$ cat config.mk
export PLATFORM = asap7
export DESIGN_NAME = inst_fetch
export DESIGN_NICKNAME = d
export VERILOG_FILES = /design/src/rtl/inst_fetch_pkg.sv /design/src/rtl/fetch_fifo.sv /design/src/rtl/inst_fetch.sv
export SDC_FILE = /design/constraint.sdc
export NUM_CORES = 1
export LEC_CHECK = 0
export BUFFER_PORTS_ARGS = -buffer_cell BUFx2_ASAP7_75t_R
export CORE_ASPECT_RATIO = 1.25
export CORE_UTILIZATION = 40
export CORNER = TC
export DETAILED_ROUTE_END_ITERATION = 12
export PLACE_DENSITY = 0.69
export SLEW_MARGIN = 20
export SYNTH_ARGS = -nofsm -noshare
export SYNTH_HDL_FRONTEND = slang
export SYNTH_SLANG_ARGS = --single-unit
$ cat constraint.sdc
# times in ps, capacitances in fF
create_clock -name clk -period 350 [get_ports clk]
set_input_delay 17.5 -clock clk [delete_from_list [all_inputs] [get_ports clk]]
set_output_delay 17.5 -clock clk [all_outputs]
set_load 1 [all_outputs]
$ cat src/rtl/inst_fetch_pkg.sv
// inst_fetch_pkg: shared fetch constants and FSM encoding
package inst_fetch_pkg;
  localparam int INST_WIDTH = 32;
  localparam logic [31:0] PC_INCR = 32'd4;
  localparam logic [31:0] RESET_PC_DEFAULT = 32'h0000_0000;
  typedef enum logic [1:0] {BOOT, RUN, FLUSH} state_t;
endpackage

$ cat src/rtl/fetch_fifo.sv
// fetch_fifo: synchronous FIFO with push, pop, flush, count, full and empty
module fetch_fifo #(
  parameter int WIDTH = 32,
  parameter int DEPTH = 2
) (
  input  logic                   clk,
  input  logic                   rst,
  input  logic                   push,
  input  logic                   pop,
  input  logic                   flush,
  input  logic [WIDTH-1:0]       din,
  output logic [WIDTH-1:0]       dout,
  output logic [$clog2(DEPTH):0] count,
  output logic                   full,
  output logic                   empty
);
  localparam int AW = $clog2(DEPTH);
  logic [WIDTH-1:0] mem [DEPTH];
  logic [AW-1:0] rptr, wptr;
  assign dout = mem[rptr];
  assign full = count == (AW+1)'(DEPTH);
  assign empty = count == '0;
  always_ff @(posedge clk)
    if (push) mem[wptr] <= din;
  always_ff @(posedge clk)
    if (rst || flush) begin
      rptr <= '0;
      wptr <= '0;
      count <= '0;
    end else begin
      if (push) wptr <= wptr + AW'(1);
      if (pop) rptr <= rptr + AW'(1);
      count <= count + (AW+1)'(push) - (AW+1)'(pop);
    end
endmodule

$ cat src/rtl/inst_fetch.sv
// inst_fetch: fetch PC, in-order imem requests and {pc,inst} buffer to decode; INST_FETCH_BYPASS_EN adds same-cycle response bypass
module inst_fetch
  import inst_fetch_pkg::*;
#(
  parameter int BUF_DEPTH = 2,
  parameter logic [31:0] RESET_PC = RESET_PC_DEFAULT
) (
  input  logic                  clk,
  input  logic                  reset,
  output logic                  imem_req_valid,
  input  logic                  imem_req_ready,
  output logic [31:0]           imem_req_addr,
  input  logic                  imem_rsp_valid,
  input  logic [INST_WIDTH-1:0] imem_rsp_data,
  input  logic                  redirect_valid,
  input  logic [31:0]           redirect_pc,
  input  logic                  stall,
  output logic                  if_valid,
  output logic [INST_WIDTH-1:0] if_inst,
  output logic [31:0]           if_pc,
  input  logic                  if_ready
);
  localparam int CW = $clog2(BUF_DEPTH) + 1;
  localparam int BW = 32 + INST_WIDTH;
  state_t state, state_n;
  logic [31:0] fetch_pc, rsp_pc;
  logic [CW-1:0] inflight, buf_count, discard, discard_n;
  logic [BW-1:0] buf_head;
  logic pend_full, pend_empty, buf_full, buf_empty;
  logic req_fire, rsp_keep, take, bypass, buf_push, buf_pop;
  assign req_fire = imem_req_valid && imem_req_ready;
  assign rsp_keep = imem_rsp_valid && discard == '0;
  assign take = if_ready && !stall;
`ifdef INST_FETCH_BYPASS_EN
  assign bypass = buf_empty && rsp_keep && take && !redirect_valid;
`else
  assign bypass = 1'b0;
`endif
  assign buf_push = rsp_keep && !redirect_valid && !bypass;
  assign buf_pop = if_valid && take && !buf_empty;
  assign if_valid = !redirect_valid && (!buf_empty || bypass);
  assign if_pc = if_valid ? (bypass ? rsp_pc : buf_head[BW-1:INST_WIDTH]) : '0;
  assign if_inst = if_valid ? (bypass ? imem_rsp_data : buf_head[INST_WIDTH-1:0]) : '0;
  assign imem_req_addr = fetch_pc;
  assign imem_req_valid = state != BOOT && !stall && !redirect_valid &&
                          ({1'b0, inflight} + {1'b0, buf_count} < (CW+1)'(BUF_DEPTH));
  // a redirect turns every outstanding request, including one answered this cycle, into a discard
  assign discard_n = redirect_valid ? inflight - CW'(imem_rsp_valid)
                                    : discard - CW'(imem_rsp_valid && discard != '0);
  always_comb state_n = (state != BOOT && discard_n != '0) ? FLUSH : RUN;
  always_ff @(posedge clk)
    if (reset) begin
      state <= BOOT;
      fetch_pc <= RESET_PC;
      discard <= '0;
    end else begin
      state <= state_n;
      discard <= discard_n;
      fetch_pc <= redirect_valid ? (redirect_pc & ~32'h3) : req_fire ? fetch_pc + PC_INCR : fetch_pc;
    end
  fetch_fifo #(.WIDTH(32), .DEPTH(BUF_DEPTH)) u_pend (
    .clk(clk), .rst(reset), .push(req_fire), .pop(imem_rsp_valid), .flush(1'b0),
    .din(fetch_pc), .dout(rsp_pc), .count(inflight), .full(pend_full), .empty(pend_empty)
  );
  fetch_fifo #(.WIDTH(BW), .DEPTH(BUF_DEPTH)) u_buf (
    .clk(clk), .rst(reset), .push(buf_push), .pop(buf_pop), .flush(redirect_valid),
    .din({rsp_pc, imem_rsp_data}), .dout(buf_head), .count(buf_count), .full(buf_full), .empty(buf_empty)
  );
  always_ff @(posedge clk)
    if (!reset) begin
      assert (!(req_fire && pend_full));
      assert (!(imem_rsp_valid && pend_empty));
      assert (!(buf_push && buf_full && !buf_pop));
    end
endmodule

$ cat asap7_excerpts/config.mk
# Excerpt of asap7/config.mk
# A value set with ?= is a default, which the design's own settings replace.
export DONT_USE_CELLS          = *x1p*_ASAP7* *xp*_ASAP7*
export DONT_USE_CELLS          += SDF* ICG*
export MIN_ROUTING_LAYER       ?= M2
export MIN_CLK_ROUTING_LAYER   ?= M4
export MAX_ROUTING_LAYER       ?= M7
$ cat asap7_excerpts/tech.lef
# Excerpt of asap7/lef/asap7_tech_1x_201209.lef
LAYER M2
  TYPE ROUTING ;
  DIRECTION HORIZONTAL ;
  WIDTH 0.018 ;
  PITCH 0.045 0.036 ;
END M2
LAYER M3
  TYPE ROUTING ;
  DIRECTION VERTICAL ;
  PITCH 0.036 ;
  WIDTH 0.018 ;
END M3
LAYER M4
  TYPE ROUTING ;
  DIRECTION HORIZONTAL ;
  PITCH 0.048 ;
  WIDTH 0.024 ;
END M4
LAYER M5
  TYPE ROUTING ;
  DIRECTION VERTICAL ;
  PITCH 0.048 ;
  WIDTH 0.024 ;
END M5
LAYER M6
  TYPE ROUTING ;
  DIRECTION HORIZONTAL ;
  PITCH 0.064 ;
  WIDTH 0.032 ;
END M6
LAYER M7
  TYPE ROUTING ;
  DIRECTION VERTICAL ;
  PITCH 0.064 ;
  WIDTH 0.032 ;
  TYPE ROUTING ;
  DIRECTION VERTICAL ;
END M7
# Excerpt of asap7/lef/asap7sc7p5t_28_R_1x_220121a.lef
SITE asap7sc7p5t
  CLASS CORE ;
  SIZE 0.054 BY 0.270 ;
END asap7sc7p5t
$ cat asap7_excerpts/setRC.tcl
# Excerpt of asap7/setRC.tcl
# Resistance in kohm and capacitance in fF, per um of wire. Final timing uses extracted values instead.
set_layer_rc -layer M2 -resistance 4.62311E-02 -capacitance 1.84542E-01
set_layer_rc -layer M3 -resistance 3.63251E-02 -capacitance 1.53955E-01
set_layer_rc -layer M4 -resistance 2.03083E-02 -capacitance 1.89434E-01
set_layer_rc -layer M5 -resistance 1.93005E-02 -capacitance 1.71593E-01
set_layer_rc -layer M6 -resistance 1.18619E-02 -capacitance 1.76146E-01
set_layer_rc -layer M7 -resistance 1.25311E-02 -capacitance 1.47030E-01
set_wire_rc -signal -resistance 3.23151E-02 -capacitance 1.73323E-01
set_wire_rc -clock -resistance 5.13971E-02 -capacitance 1.44549E-01
$ cat asap7_excerpts/cells.lib
/* Parts of the Liberty data used for synthesis and timing (excerpt, values as in the source).
   Cells: for some kinds of gate, the type with the most instances after synthesis of run 1. It also
   covers part of the worst setup path after layout of run 1. Some of that path's arcs have their
   delay table, with only the index points near the path's slews and loads. Further tables are
   examples, with their first few index points only. All files have the units and conditions of the
   first. Everything else is left out. */
/* asap7/lib/NLDM/asap7sc7p5t_AO_RVT_TT_nldm_211120.lib.gz */
library (asap7sc7p5t_AO_RVT_TT_nldm_211120) {
  delay_model : table_lookup;
  capacitive_load_unit (1,ff);
  leakage_power_unit : "1pW";
  time_unit : "1ps";
  voltage_unit : "1V";
  input_threshold_pct_fall : 50;
  input_threshold_pct_rise : 50;
  nom_temperature : 25;
  nom_voltage : 0.7;
  output_threshold_pct_fall : 50;
  output_threshold_pct_rise : 50;
  slew_lower_threshold_pct_fall : 10;
  slew_lower_threshold_pct_rise : 10;
  slew_upper_threshold_pct_fall : 90;
  slew_upper_threshold_pct_rise : 90;
  operating_conditions (PVT_0P7V_25C) {
    process : 1;
    temperature : 25;
    voltage : 0.7;
  }
  cell (AO21x1_ASAP7_75t_R) {
    area : 0.08748;
    leakage_power () {
      value : 121.333;
    }
    pin (Y) {
      direction : output;
      function : "(A1 * A2) + (B)";
    }
    pin (A1) {
      direction : input;
      capacitance : 0.556025;
    }
    pin (A2) {
      direction : input;
      capacitance : 0.57002;
    }
    pin (B) {
      direction : input;
      capacitance : 0.570737;
    }
  }
}
/* asap7/lib/NLDM/asap7sc7p5t_INVBUF_RVT_TT_nldm_220122.lib.gz */
library (asap7sc7p5t_INVBUF_RVT_TT_nldm_211120) {
  lu_table_template (delay_template_7x7_x1) {
    variable_1 : input_net_transition;
    variable_2 : total_output_net_capacitance;
  }
  cell (BUFx2_ASAP7_75t_R) {
    area : 0.0729;
    pin (Y) {
      direction : output;
      function : "A";
      timing () {
        related_pin : "A";
        timing_sense : positive_unate;
        timing_type : combinational;
        cell_fall (delay_template_7x7_x1) {
          index_1 ("10, 20");
          index_2 ("1.44, 2.88, 5.76");
          values ( \
            "20.1543, 23.2247, 28.4881", \
            "23.8343, 26.8191, 32.0155" \
          );
        }
      }
    }
    pin (A) {
      direction : input;
      capacitance : 0.534279;
    }
  }
  cell (BUFx6f_ASAP7_75t_R) {
    area : 0.1458;
    pin (Y) {
      direction : output;
      function : "A";
      timing () {
        related_pin : "A";
        timing_sense : positive_unate;
        timing_type : combinational;
        cell_fall (delay_template_7x7_x1) {
          index_1 ("20, 40, 80");
          index_2 ("23.04, 46.08, 92.16");
          values ( \
            "33.9522, 46.7578, 72.028", \
            "40.2615, 53.0502, 78.4474", \
            "49.1103, 61.9839, 87.2891" \
          );
        }
      }
    }
    pin (A) {
      direction : input;
      capacitance : 1.20287;
    }
  }
  cell (INVx1_ASAP7_75t_R) {
    area : 0.04374;
    leakage_power () {
      value : 51.1588;
    }
    pin (Y) {
      direction : output;
      function : "!A";
    }
    pin (A) {
      direction : input;
      capacitance : 0.619928;
    }
  }
}
/* asap7/lib/NLDM/asap7sc7p5t_OA_RVT_TT_nldm_211120.lib.gz */
library (asap7sc7p5t_OA_RVT_TT_nldm_211120) {
  lu_table_template (delay_template_7x7_x1) {
    variable_1 : input_net_transition;
    variable_2 : total_output_net_capacitance;
  }
  cell (OA211x2_ASAP7_75t_R) {
    area : 0.11664;
    pin (Y) {
      direction : output;
      function : "(A1 * B * C) + (A2 * B * C)";
      timing () {
        related_pin : "A2";
        timing_sense : positive_unate;
        timing_type : combinational;
        cell_fall (delay_template_7x7_x1) {
          index_1 ("40, 80, 160, 320");
          index_2 ("1.44, 2.88, 5.76");
          values ( \
            "42.454, 46.3592, 52.7151", \
            "53.2941, 57.3994, 63.9327", \
            "68.507, 72.948, 79.8174", \
            "90.3945, 95.163, 102.684" \
          );
        }
      }
    }
    pin (A1) {
      direction : input;
      capacitance : 0.488092;
    }
    pin (A2) {
      direction : input;
      capacitance : 0.516908;
    }
    pin (B) {
      direction : input;
      capacitance : 0.393812;
    }
    pin (C) {
      direction : input;
      capacitance : 0.404454;
    }
  }
}
/* asap7/lib/NLDM/asap7sc7p5t_SEQ_RVT_TT_nldm_220123.lib */
library (asap7sc7p5t_SEQ_RVT_TT_nldm_220123) {
  lu_table_template (delay_template_7x7) {
    variable_1 : input_net_transition;
    variable_2 : total_output_net_capacitance;
  }
  power_lut_template (passive_power_template_7x1) {
    variable_1 : input_transition_time;
  }
  cell (DFFHQNx1_ASAP7_75t_R) {
    area : 0.2916;
    leakage_power () {
      value : 229.737;
    }
    pin (QN) {
      direction : output;
      function : "IQN";
    }
    pin (CLK) {
      direction : input;
      capacitance : 0.474736;
      internal_power () {
        when : "(!D * !QN)";
        fall_power (passive_power_template_7x1) {
          index_1 ("5, 10");
          values ( \
            "0.573837, 0.570405" \
          );
        }
      }
    }
    pin (D) {
      direction : input;
      capacitance : 0.558822;
    }
    ff (IQN,IQNN) {
      clocked_on : "CLK";
      next_state : "!D";
    }
  }
  cell (DFFHQNx3_ASAP7_75t_R) {
    area : 0.32076;
    pin (QN) {
      direction : output;
      function : "IQN";
      timing () {
        related_pin : "CLK";
        timing_sense : non_unate;
        timing_type : rising_edge;
        cell_fall (delay_template_7x7) {
          index_1 ("5, 10, 20");
          index_2 ("5.76, 11.52");
          values ( \
            "78.444, 90.3344", \
            "80.1993, 92.085", \
            "83.527, 95.4134" \
          );
        }
      }
    }
    pin (CLK) {
      direction : input;
      capacitance : 0.475262;
    }
    pin (D) {
      direction : input;
      capacitance : 0.55868;
    }
    ff (IQN,IQNN) {
      clocked_on : "CLK";
      next_state : "!D";
    }
  }
}
/* asap7/lib/NLDM/asap7sc7p5t_SIMPLE_RVT_TT_nldm_211120.lib.gz */
library (asap7sc7p5t_SIMPLE_RVT_TT_nldm_211120) {
  cell (NAND2x1_ASAP7_75t_R) {
    area : 0.08748;
    leakage_power () {
      value : 91.2355;
    }
    pin (Y) {
      direction : output;
      function : "(!A) + (!B)";
    }
    pin (A) {
      direction : input;
      capacitance : 0.990183;
    }
    pin (B) {
      direction : input;
      capacitance : 0.990331;
    }
  }
  cell (NOR2x1_ASAP7_75t_R) {
    area : 0.08748;
    leakage_power () {
      value : 82.0628;
    }
    pin (Y) {
      direction : output;
      function : "(!A * !B)";
    }
    pin (A) {
      direction : input;
      capacitance : 1.00136;
    }
    pin (B) {
      direction : input;
      capacitance : 1.01718;
    }
  }
}
# Word level (Yosys, flattened, before mapping)
# Memories as Yosys holds them, arrays and structs flattened. A register that Yosys moved wholly into a read port is not among the register bits.
# Index checks and enable logic that the tools add are counted.
# word_totals
regBits	44
mem_bits_rw	192
input_bits	71
out_inout_bits	98
wordCells	62
mem_count	2
# classes
n_addsub	12
magnitude_cmp	1
n_mux	14
n_reduce_logical	23
# mem_list
name	depth	word_bits	rd	rd_ports_with_merged_regs	write_ports	line_no	rtl
u_buf.mem	2	64	1	1	1	fetch_fifo.sv:18	logic [WIDTH-1:0] mem [DEPTH];
u_pend.mem	2	32	1	1	1	fetch_fifo.sv:18	
# op_table
op	n
32-bit two-way mux	4
32-bit by 3-bit adder with 32-bit output (second input constant)	1
1-bit logical AND	12
1-bit two-way mux	8
2-bit nonzero test	4
2-bit by 1-bit subtractor with 2-bit output	4
1-bit adder (second input constant)	4
2-bit by 1-bit adder with 2-bit output	2
2-bit logical NOT	2
2-bit two-way mux	2
2-bit by 2-bit adder with 3-bit output	1
1-bit logical NOT	3
3-bit by 2-bit < comparator with 1-bit output (second input constant)	1
2-bit OR reduction	1
1-bit logical OR	1

# Logic depth before layout (Yosys ltp)
# Gate-level depths: netlist of run 1.
# depth
ltp_word	7
mapped_depth	8
mapped_depth_nobuf	5

# By module
# Synthesis of run 1 repeated with hierarchy kept, for this count alone.
# hier_totals
hier_cells	1331
area_unflattened_um2	167.568
# modules_own_cells
mod	instances	cells_per_inst	area_per_inst_um2	seq_area_each_um2
fetch_fifo at u_buf	1	645	85.031	38.783
fetch_fifo at u_pend	1	335	43.594	20.120
inst_fetch	1	351	38.943	9.914

# Worst setup path after synthesis of run 1
# No wires, ideal clock.
# synth_timing
path_kind	register to register
startpoint	register fetch_pc[3] (netlist: imem_req_addr[3])
endpoint	register fetch_pc[28] (netlist: imem_req_addr[28])
setup_time_ps	20.5
t_arrival_ps	278.6
required_ps	329.5
slack_ps	51.0
path_stages_with_launch	8
n_path_buf	2
period_less_slack_ps	299.0
path_cell_list	DFFHQNx1 > OR5x1 > BUFx3 > OR4x1 > BUFx6f > OR4x1 > NAND2x1 > AO32x1
# synth_via
elab_chain_cells	3
# synth_lines
item	line_no	rtl
from (decl)	inst_fetch.sv:26	logic [31:0] fetch_pc, rsp_pc;
from (signal assigned)	inst_fetch.sv:59	fetch_pc <= redirect_valid ? (redirect_pc & ~32'h3) : req_fire ? fetch_pc + PC_INCR : fetch_pc;
32-bit by 3-bit adder with 32-bit output	inst_fetch.sv:59	
32-bit two-way mux (2 in series)	inst_fetch.sv:59	
# No other way between the ends. The select of a mux whose other input is x is not followed.
# A chain may end at the register's enable or synchronous reset.

# The excerpt's cells in the synthesized netlist of run 1
# synth_cells_by_type
cell_type	n	area_um2
DFFHQNx1	228	66.485
NOR2x1	146	12.772
AO21x1	140	12.247
INVx1	135	5.905
NAND2x1	132	11.547
BUFx2	95	6.926
OA211x2	66	7.698
BUFx6f	2	0.292
types not in the excerpt (23)	300	31.026
all cells	1244	154.898

# Slew, load and delay along the final worst setup path of run 1
# Loads are pin plus wire capacitance. Wire resistance can move a delay away from a plain table lookup.
# layout_path_start
path_kind	register to output
launch_clk_at_ps	80.3
# layout_arcs
cell_type	arc	edge_in_out	wire_delay_in_ps	input_slew_ps	fanout	load_cap_fF	cell_delay_ps
DFFHQNx3	CLK to QN	rise to fall	0.0	16.2	12	10.76	91.4
BUFx6f	A to Y	fall to fall	3.1	56.5	44	38.77	40.4
OA211x2	A2 to Y	fall to fall	28.8	102.1	1	0.95	56.0
BUFx2	A to Y	fall to fall	0.1	15.0	1	1.24	21.5
# layout_capture
t_arrival_ps	321.9
required_ps	332.5
slack_ps	10.6

==> results of run 1 <==
flip-flops by register name (all words and copies together) (netlist names), named ones only:
name / count
u_buf.mem: 124
u_buf.rptr: 1
discard: 2
u_pend.rptr: 1
u_pend.mem: 60
u_pend.count: 2
u_buf.wptr: 1
u_buf.count: 2
u_pend.wptr: 1
state: 2
imem_req_addr: 30
power by group:
| part | switching (W) | internal [W] |
|---|---|---|
| registers | 0.000153 | 0.00113 |
| clock network | 0.000273 | 0.000286 |
| logic | 0.000257 | 0.000405 |
stage by stage:
| step | util, % | hold slack [ps] |
|---|---|---|
| after CTS | 48.9 | 0.650 |
| final | 49.0 | 4.97 |
| after detailed placement | 43.7 | 44.2 |
| after floorplan | - | 25.7 |
| after global placement | 43.7 | 43.9 |
| after global routing | 49.0 | 0.894 |
layout make-up:
| cell class | count | area, µm² | share of cell area (%) |
|---|---|---|---|
| clock buffer | 18 | 4.68 | 2.49 |
| clock inverter | 5 | 0.656 | 0.349 |
| inverter | 135 | 5.90 | 3.14 |
| multi-input combinational | 781 | 75.1 | 39.9 |
| sequential | 228 | 66.5 | 35.4 |
| tap | 162 | 4.72 | 2.51 |
| tie | 4 | 0.175 | 0.0931 |
| timing repair buffer | 396 | 30.2 | 16.1 |
routing by layer:
metal / routed length, µm / track usage (%) / vias up
M1: - / - / 4726
M2: 1300 / 18.6 / 5948
M3: 1500 / 16.4 / 499
M4: 265 / 2.01 / 78
M5: 72 / 1.62 / 0
M6: 0 / 0 / 0
M7: 0 / 0 / -
how the worst max path moves through the flow:
stage / to / cells past startpoint
2_1_floorplan: imem_req_addr[28] / 7
5_1_grt: if_inst[25] / 4
3_3_place_gp: imem_req_addr[18] / 6
6_report: if_inst[31] / 3
3_5_place_dp: imem_req_addr[18] / 6
4_1_cts: if_pc[31] / 4
cells by family (layout without fill, tap and decap cells):
kind of cell              count (synthesis)  count (layout)  synth area share, %
buffers and inverters                   234             554                 8.58
xor gates and xnor gates                 10              10                 1.06
and+or+nand+nor                         395             395                 22.6
other                                     1               4               0.0282
AOI/OAI and AO/OA                       376             376                 24.8
DFF                                     228             228                 42.9
critical path, cell delays in order (launching register included):
cell and delay [ps]:
DFFHQNx3_ASAP7_75t_R 91, BUFx6f_ASAP7_75t_R 40, OA211x2_ASAP7_75t_R 56, BUFx2_ASAP7_75t_R 22
cell usage in the layout, fill, tap and decap left out, drive strengths merged, types with 15 or more instances in the layout:
cell type / instances
BUF: 414
DFFHQN: 228
NOR2: 146
AO21: 140
INV: 139
NAND2: 132
OA21: 121
OA211: 66
OR3: 48
AND2: 24
AO32: 15
repair_timing:
item,4_1_cts,5_1_grt
endpoints found under the hold margin,102,1
setup buffers,0,4
hold buffers,199,1
setup endpoints to repair,0,3
==> qor_table.md, run 1 <==
| Step | Item | Value |
|---|---|---|
| placed design | Worst slack at placement | 28.4 ps |
| floorplanning | Initial core utilization | 40.4% |
| timing | Fmax achieved | 2.95 GHz |
| timing | Worst Slack Setup Final | 10.6 ps |
| floorplanning | Die area | 470 µm² |
| timing | Tcrit/Tclk final | 97.0% |
| placed design | Final Wtd Congestion | 0.526 |
| clocking | Number of clock buffers inserted by TritonCTS | 14 |
| cells and area | Final-stage net count | 1631 |
| setup path | WP data required | 333 ps |
| setup path | Worst Reg-to-Reg Cells | 7 |
| placed design | Post-placement cell area | 168 µm² |
| timing | RSZ-0062 raised after global routing | no |
| clocking | TritonCTS clock tree | built |
| setup path | Arrival @ worst endpoint | 322 ps |
| run status | Result of the run | complete, no violations |
| clocking | Cts repair resizes | 0 |
| timing | Measured slew at the worst slew-check pin | 130 ps |
| floorplanning | Core ar. | 384 µm² |
| pwr | Total chip power | 0.00250 W |
| global route | Largest net degree at the start of global routing | 64 |
| yosys | Most common cell in the synthesized netlist | DFFHQNx1_ASAP7_75t_R |
| clocking | Total number of clock tree sinks | 228 |
| setup path | FF-to-FF Start | imem_req_addr[5] |
| yosys | Commonest cells in the synthesized netlist | DFFHQNx1_ASAP7_75t_R, NOR2x1_ASAP7_75t_R, AO21x1_ASAP7_75t_R, INVx1_ASAP7_75t_R, NAND2x1_ASAP7_75t_R |
| yosys | Average footprint of a synthesized cell | 0.125 µm² |
| cells and area | Area delta synth->final | 21.4% |
| drt | Number of detailed-routing iterations run before antenna repair | 4 |
| clocking | CTS Root Cell | BUFx8_ASAP7_75t_R |
| yosys | Share of synthesized flip-flops with an asynchronous set or reset | 0% |
| setup path | Endpoint kind of the worst setup timing path | output pin |
| timing | Min Tclk post-route | 339 ps |
| drt | Via count | 11.3k |
| timing | Worst clock skew | 8.36 ps |
| worst hold path | Min-Delay Startpoint | redirect_pc[20] |
| cells and area | Ratio of cells with drive above 1 in the final layout | 41.5% |
| global route | Global-route congestion overflow total | 0 |
| clocking | Clock transition at the registers of the reported paths | 18 ps |
| yosys | Share of synthesized area occupied by flip-flops and latches | 42.9% |
| worst hold path | Hold path cells | 6 |
| setup path | Setup crit start kind | flop |
| pwr | Peak supply drop | 0.00504 V |
| setup path | Critical register-to-register path endpoint | imem_req_addr[29] |
| placed design | DP Wirelength | 2110 µm |
| yosys | Area share of the largest cell type after synthesis | 42.9% |
| floorplanning | Die height | 24.0 µm |
| drt | Via density per instance | 6.51 |
| setup path | Start-to-end type of the worst setup path | flop to output pin |
| drt | DRT iter0 DRCs | 188 |
| clocking | Bufs on Longest Clock Path | 3 |
| pwr | Leakage power | 165 nW |
| yosys | Warning count from the yosys run | 1 |
| timing | Max_slew headroom | 59.4% |
| timing | Count of final setup violators | 0 |
| setup path | Reg-to-reg slack, setup | 19 ps |
| floorplanning | Number of primary I/O pins | 169 |
| global route | Global-route wire length before repair | 5030 µm |
| cells and area | FILL cells | 1932 |
| worst hold path | Hold Crit Endpoint | imem_req_addr[20] |
| clocking | Number of levels in the clock H-tree | 1 |
| yosys | Number of distinct library cell variants in the gate-level netlist after synthesis | 31 |
| cells and area | Count of antenna diodes in the layout | 0 |
| global route | Total global routing track utilization | 7.93% |
| yosys | Library cell occupying the most area in the post-synthesis netlist | DFFHQNx1_ASAP7_75t_R |
| yosys | Instance count of the mapped netlist | 1244 |
| placed design | Cell total after placement | 1502 |
| yosys | Cell area after technology mapping | 155 µm² |
| setup path | Max FO, Critical Path | 44 |
| timing | Hold Fails Final Rpt | 0 |
| drt | WL final | 3130 µm |
| drt | Count of unresolved DRC violations after routing | 0 |
| pwr | Pwr Density | 13300 nW/µm² |
| job | Max-cap viol count | 0 |
| worst hold path | Worst hold path type | input pin to flop |
| yosys | Post-synth top flop | DFFHQNx1_ASAP7_75t_R |
| timing | Total Neg Setup Slack | 0 ps |
| cells and area | Post-route cell area | 188 µm² |
| floorplanning | Die Span X | 19.6 µm |
| floorplanning | Number of cell rows | 81 |
| placed design | Input/output buffers | 162 |
| clocking | Insertion delay to the later sink of the worst-skew pair | 82 ps |
| drt | Remaining antenna violation count after routing | 0 |
| yosys | Largest cells by area after synthesis | DFFHQNx1_ASAP7_75t_R, NOR2x1_ASAP7_75t_R, OA21x2_ASAP7_75t_R |
| timing | Final count of pins violating max slew | 0 |
| cells and area | Finished Layout Cells | 1729 |
| yosys | Post-synthesis register bit count | 228 |
| global route | Via count of the first global-routing pass | 10.5k |
| drt | Routed wire per std cell | 1.81 µm |
Note: power is estimated with default switching activity, not from simulation.
==> run 2, diff against run 1 <==
--- a/config.mk
+++ b/config.mk
@@ -7,10 +7,10 @@
 export LEC_CHECK = 0
 export BUFFER_PORTS_ARGS = -buffer_cell BUFx2_ASAP7_75t_R
 export CORE_ASPECT_RATIO = 1.25
-export CORE_UTILIZATION = 40
+export CORE_UTILIZATION = 39
 export CORNER = TC
 export DETAILED_ROUTE_END_ITERATION = 12
-export PLACE_DENSITY = 0.69
+export PLACE_DENSITY = 0.68
 export SLEW_MARGIN = 20
 export SYNTH_ARGS = -nofsm -noshare
 export SYNTH_HDL_FRONTEND = slang
==> run 2 against run 1 <==
Cell count rose by 0.52%. Fmax fell by 1.7%. Flip-flop and latch count did not move. Combinational power rose by 0.8%. First-iteration DRC count fell by 18%. Clock skew fell by 0.69 ps. Via count rose by 1.4%. Sequential power barely moved. Die area rose by 2.3%. Hold slack improved by 0.42 ps. Largest cell class unchanged.
==> qor_table.md, run 2 (same netlist as run 1, synthesis figures left out) <==
| Step | Item | Value |
|---|---|---|
| placed design | Final Wtd Congestion | 0.521 |
| cells and area | Finished Layout Cells | 1738 |
| setup path | Endpoint kind of the worst setup timing path | output pin |
| run status | Result of the run | complete, no violations |
| clocking | CTS Root Cell | BUFx8_ASAP7_75t_R |
| timing | Measured slew at the worst slew-check pin | 157 ps |
| global route | Total global routing track utilization | 7.93% |
| global route | Largest net degree at the start of global routing | 64 |
| cells and area | Number of flip-flops under the largest register name | 124 |
| drt | Routed wire per std cell | 1.85 µm |
| placed design | DP Wirelength | 2170 µm |
| job | Max-cap viol count | 0 |
| setup path | FF-to-FF Start | u_buf.count[1] |
| timing | Max_slew headroom | 50.9% |
| cells and area | Register name with the most flops | u_buf.mem |
| drt | DRT iter0 DRCs | 155 |
| clocking | Total number of clock tree sinks | 228 |
| drt | Number of detailed-routing iterations run before antenna repair | 4 |
| cells and area | Final core area utilization | 48.0% |
| setup path | Setup crit start kind | flop |
| floorplanning | Core ar. | 393 µm² |
| timing | Fmax achieved | 2.90 GHz |
| floorplanning | Die Span X | 19.8 µm |
| setup path | Max FO, Critical Path | 63 |
| pwr | Leakage power | 166 nW |
| placed design | Worst slack at placement | 45.1 ps |
| drt | Detailed-routed wire length on M4 | 264 µm |
| pwr | Total chip power | 0.00254 W |
| cells and area | Area delta synth->final | 21.9% |
| global route | Via count of the first global-routing pass | 10.7k |
| clocking | Number of clock buffers inserted by TritonCTS | 14 |
| cells and area | Commonest cells after routing, fill and taps aside | BUFx2_ASAP7_75t_R, DFFHQNx1_ASAP7_75t_R, NOR2x1_ASAP7_75t_R |
| floorplanning | Initial core utilization | 39.4% |
| setup path | WP data required | 333 ps |
| floorplanning | Number of cell rows | 82 |
| drt | Via density per instance | 6.57 |
| clocking | Bufs on Longest Clock Path | 3 |
| timing | Final count of pins violating max slew | 0 |
| drt | Count of unresolved DRC violations after routing | 0 |
| global route | Global-route wire length before repair | 5090 µm |
| global route | Global-route congestion overflow total | 0 |
| floorplanning | Number of primary I/O pins | 169 |
| drt | M3 wirelength from detailed routing | 1560 µm |
| timing | Worst Slack Setup Final | 4.81 ps |
| floorplanning | Die area | 481 µm² |
| floorplanning | Die height | 24.3 µm |
| pwr | Peak supply drop | 0.00505 V |
| drt | Remaining antenna violation count after routing | 0 |
| timing | RSZ-0062 raised after global routing | yes |
| setup path | Arrival @ worst endpoint | 328 ps |
| placed design | Cell total after placement | 1516 |
| setup path | Start-to-end type of the worst setup path | flop to output pin |
| drt | WL final | 3220 µm |
| drt | M2 Routed Length | 1300 µm |
| clocking | TritonCTS clock tree | built |
| cells and area | Ratio of cells with drive above 1 in the final layout | 41.8% |
| placed design | Input/output buffers | 162 |
| worst hold path | Min-Delay Startpoint | redirect_pc[17] |
| timing | Count of final setup violators | 0 |
| timing | Total Neg Setup Slack | 0 ps |
| setup path | Worst Reg-to-Reg Cells | 7 |
| clocking | Clock transition at the registers of the reported paths | 18 ps |
| worst hold path | Hold path cells | 5 |
| pwr | Pwr Density | 13500 nW/µm² |
| cells and area | Count of antenna diodes in the layout | 0 |
| setup path | Start point of the critical path | u_buf.count[0] |
| clocking | Number of levels in the clock H-tree | 1 |
| worst hold path | Worst hold path type | input pin to flop |
| drt | Via count | 11.4k |
| clocking | Insertion delay to the later sink of the worst-skew pair | 82 ps |
| timing | Tcrit/Tclk final | 98.6% |
| timing | Worst clock skew | 7.68 ps |
| timing | Hold Fails Final Rpt | 0 |
| timing | Min Tclk post-route | 345 ps |
| cells and area | Most common cell after layout, fill and taps aside | BUFx2_ASAP7_75t_R |
| cells and area | Final-stage net count | 1638 |
[run 2: cell types whose count changed in the layout (fill, tap and decap cells not counted)]
| cell | delta |
|---|---|
| BUFx10_ASAP7_75t_R | +4 |
| BUFx4f_ASAP7_75t_R | -2 |
| INVx3_ASAP7_75t_R | -2 |
| BUFx3_ASAP7_75t_R | +8 |
| CKINVDCx5p33_ASAP7_75t_R | -1 |
[run 2: metal layers]
metal / share of wire, % / vias up / GRT usage (%)
M1: - / 4739 / -
M2: 40 / 6088 / 18.3
M3: 48 / 505 / 16.5
M4: 8.2 / 79 / 1.92
M5: 2.9 / 0 / 1.77
M6: 0 / 0 / 0
M7: 0 / - / 0
[run 2: where the power goes]
part / leakage [nW] / internal (W) / switching, W
clock: 8.45 / 0.000321 / 0.000271
sequential: 52.1 / 0.00113 / 0.000154
combinational: 106 / 0.000408 / 0.000257
total: 166 / 0.00186 / 0.000682
[run 2: area by class of cell]
cell class              instances  area [µm²]
multi-input cells             781        75.1
clock inverters                 2       0.190
clock buffers                  21        5.34
inverters                     135        5.90
tie cells                       4       0.175
flip-flops and latches        228        66.5
repair buffers                403        30.9
fillers                      1964         204
well taps                     164        4.78
[run 2: final timing paths]
path / endpoint / slack [ps]
worst max-delay path: if_inst[30] / 5
worst min-delay path: imem_req_addr[17] / 5
worst max register to register: imem_req_addr[13] / 23
worst min register to register: u_pend.mem[1][18] / 67
[run 2: timing repair]
| item | CTS | global route |
|---|---|---|
| hold buffers | 198 | 1 |
| resized for setup | 0 | 2 |
| endpoints found under the hold margin | 102 | 1 |
| setup endpoints to repair | 0 | 50 |
| setup buffers | 0 | 0 |
[run 2: through the flow]
step	hold WS, ps	cell area, µm²
3_3_place_gp	44.0	169
5_1_grt	0.703	189
6_report	5.39	189
2_1_floorplan	25.7	155
3_5_place_dp	44.2	169
4_1_cts	0.560	189
[run 2: critical path, stage by stage, from the launching register on]
cell                  delay, ps
DFFHQNx1_ASAP7_75t_R         61
BUFx3_ASAP7_75t_R            28
AOI21x1_ASAP7_75t_R          14
BUFx10_ASAP7_75t_R           34
OA211x2_ASAP7_75t_R          62
BUFx2_ASAP7_75t_R            22
==> run 3, diff against run 2 <==
--- a/config.mk
+++ b/config.mk
@@ -9,7 +9,10 @@
 export CORE_ASPECT_RATIO = 1.25
 export CORE_UTILIZATION = 39
 export CORNER = TC
+export CTS_BUF_LIST = BUFx8_ASAP7_75t_R
+export CTS_CLUSTER_SIZE = 30
 export DETAILED_ROUTE_END_ITERATION = 12
+export HOLD_SLACK_MARGIN = 5.0
 export PLACE_DENSITY = 0.68
 export SLEW_MARGIN = 20
 export SYNTH_ARGS = -nofsm -noshare
==> run 3 against run 2 <==
Global-route usage grew 0.086 points. Clock skew is 2.0 ps lower. Clock-buffer cell count is 17 higher. Routed wire length rose by 2.7%. Register-to-register slack hardly changed. Sequential power barely moved. Die area stayed put. Via count is 2.6% higher. Critical path type unchanged. Combinational power is 0.6% higher. Cell count is 2.6% higher. Fmax rose by 0.15%.
==> qor_table.md, run 3 (same netlist as run 1, synthesis figures left out) <==
| Step | Item | Value |
|---|---|---|
| run status | Result of the run | complete, no violations |
| setup path | Arrival @ worst endpoint | 327 ps |
| cells and area | Most common cell after layout, fill and taps aside | BUFx2_ASAP7_75t_R |
| floorplanning | Core ar. | 393 µm² |
| setup path | Max FO, Critical Path | 32 |
| global route | Largest net degree at the start of global routing | 64 |
| pwr | Total chip power | 0.00260 W |
| cells and area | Register name with the most flops | u_buf.mem |
| setup path | WP data required | 333 ps |
| setup path | Largest incremental delay on the critical path | 60 ps |
| drt | M3 wirelength from detailed routing | 1620 µm |
| floorplanning | Number of primary I/O pins | 169 |
| cells and area | Count of antenna diodes in the layout | 0 |
| setup path | Reg-to-reg slack, setup | 23 ps |
| drt | WL final | 3310 µm |
| drt | Detailed-routed wire length on M4 | 287 µm |
| drt | M2 Routed Length | 1310 µm |
| pwr | Pwr Density | 13500 nW/µm² |
| cells and area | Number of flip-flops under the largest register name | 124 |
| cells and area | Area delta synth->final | 24.3% |
| drt | DRT iter0 DRCs | 223 |
| floorplanning | Die area | 481 µm² |
| placed design | DP Wirelength | 2170 µm |
| setup path | Critical Path, Cell by Cell | BUFx3, AOI21x1, BUFx12, OA211x2, BUFx3 |
| placed design | Cell total after placement | 1516 |
| clocking | Insertion delay to the later sink of the worst-skew pair | 83 ps |
| clocking | Post-CTS setup repair buffer count | 0 |
| setup path | Start-to-end type of the worst setup path | flop to output pin |
| drt | Routed wire per std cell | 1.85 µm |
| drt | Via count | 11.7k |
| pwr | Peak supply drop | 0.00424 V |
| pwr | Net switching share of the total power | 26.5% |
| timing | Measured slew at the worst slew-check pin | 163 ps |
| global route | Via count of the first global-routing pass | 10.9k |
| drt | Number of detailed-routing iterations run before antenna repair | 4 |
| timing | Max_slew headroom | 49.0% |
| clocking | Number of levels in the clock H-tree | 1 |
| pwr | Internal power | 0.00191 W |
| setup path | Setup crit start kind | flop |
| timing | RSZ-0062 raised after global routing | yes |
| pwr | Fraction of power consumed by combinational cells | 25.8% |
| drt | Via density per instance | 6.56 |
| cells and area | Final-stage net count | 1670 |
| cells and area | Commonest cells after routing, fill and taps aside | BUFx2_ASAP7_75t_R, DFFHQNx1_ASAP7_75t_R, NOR2x1_ASAP7_75t_R |
| cells and area | Finished Layout Cells | 1783 |
| job | Max-cap viol count | 0 |
| timing | Worst clock skew | 5.69 ps |
| floorplanning | Die Span X | 19.8 µm |
| placed design | Final Wtd Congestion | 0.521 |
| worst hold path | Worst hold path type | input pin to flop |
| timing | Min Tclk post-route | 345 ps |
| global route | Total global routing track utilization | 8.01% |
| clocking | Number of clock buffers inserted by TritonCTS | 27 |
| placed design | Post-placement cell area | 169 µm² |
| clocking | Bufs on Longest Clock Path | 3 |
| timing | Count of final setup violators | 0 |
| setup path | Critical Path Slowest Stage Cell | DFFHQNx1_ASAP7_75t_R |
| pwr | Part of the power in registers | 49.3% |
| clocking | Clock transition at the registers of the reported paths | 16 ps |
| clocking | TritonCTS clock tree | built |
| clocking | CTS Root Cell | BUFx8_ASAP7_75t_R |
| timing | Fmax achieved | 2.90 GHz |
| setup path | Endpoint kind of the worst setup timing path | output pin |
| cells and area | Final core area utilization | 48.9% |
| floorplanning | Die height | 24.3 µm |
| global route | Global-route congestion overflow total | 0 |
| timing | Hold Fails Final Rpt | 0 |
| floorplanning | Number of cell rows | 82 |
| clocking | Total number of clock tree sinks | 228 |
| drt | Count of unresolved DRC violations after routing | 0 |
| cells and area | FILL cells | 1975 |
| pwr | Clock group share of total power | 24.9% |
| pwr | Leakage power | 171 nW |
| timing | Final count of pins violating max slew | 0 |
| pwr | Switching power summed over all nets | 0.000689 W |
| drt | Remaining antenna violation count after routing | 0 |
| global route | Global-route wire length before repair | 5170 µm |
| timing | Tcrit/Tclk final | 98.5% |
| setup path | Most used cell, CP | BUFx3_ASAP7_75t_R |
| cells and area | Post-route cell area | 193 µm² |
| placed design | Input/output buffers | 162 |
| floorplanning | Initial core utilization | 39.4% |
| cells and area | Ratio of cells with drive above 1 in the final layout | 43.2% |
[run 3: cell types whose count changed in the layout (fill, tap and decap cells not counted), sizes merged]
cell	previous run	this run
INV	137	146
BUF	424	460
[run 3: through the flow]
step,setup WS (ps),setup TNS [ps],hold slack [ps]
finish,5.32,0,8.43
floorplan,51.0,0,25.7
detailed placement,45.1,0,44.2
global placement,46.2,0,44.0
CTS,8.51,0,5.03
global route,-5.55,-53.5,5.07
[run 3: power by group through the flow]
stage          logic, W  clock network [W]  registers (W)
6_report       0.000670           0.000649        0.00128
4_1_cts        0.000668           0.000657        0.00128
3_3_place_gp   0.000592                  0        0.00131
5_1_grt        0.000708           0.000683        0.00130
2_1_floorplan  0.000537                  0        0.00129
3_5_place_dp   0.000600                  0        0.00131
[run 3: final cells by class]
cell class                 instances  area [µm²]  share of cell area [%]
clock buffer                      38        6.65                    3.45
clock inverter                    11       0.612                   0.318
inverter                         135        5.90                    3.07
multi-input combinational        781        75.1                    39.0
sequential                       228        66.5                    34.6
tap                              164        4.78                    2.48
tie                                4       0.175                  0.0909
timing repair buffer             422        32.8                    17.0
[run 3: critical path, delay by kind of cell, from the launching register on]
kind            cells  cell delay [ps]
compound gates      2               79
flops               1               60
buf+inv             3               85
[run 3: routing by layer]
metal	up-vias	track usage, %	share of wire (%)
M7	-	0	0
M6	0	0	0
M5	0	1.79	2.7
M4	98	2.15	8.7
M3	578	16.9	49
M2	6210	18.0	40
M1	4817	-	-
[run 3: final timing paths]
kind / startpoint / end / cells past startpoint
setup / recovery: u_buf.count[0] / if_inst[26] / 5
hold / removal: imem_rsp_data[24] / u_buf.mem[1][24] / 5
setup reg to reg: imem_req_addr[5] / imem_req_addr[29] / 7
hold reg to reg: u_pend.mem[0][3] / u_pend.mem[0][3] / 2
[run 3: timing repair]
action                                  in CTS  in global routing
hold endpoints to repair                   106                  2
hold buffers                               215                  2
endpoints found under the setup margin       0                 49
gates resized for setup                      0                 35
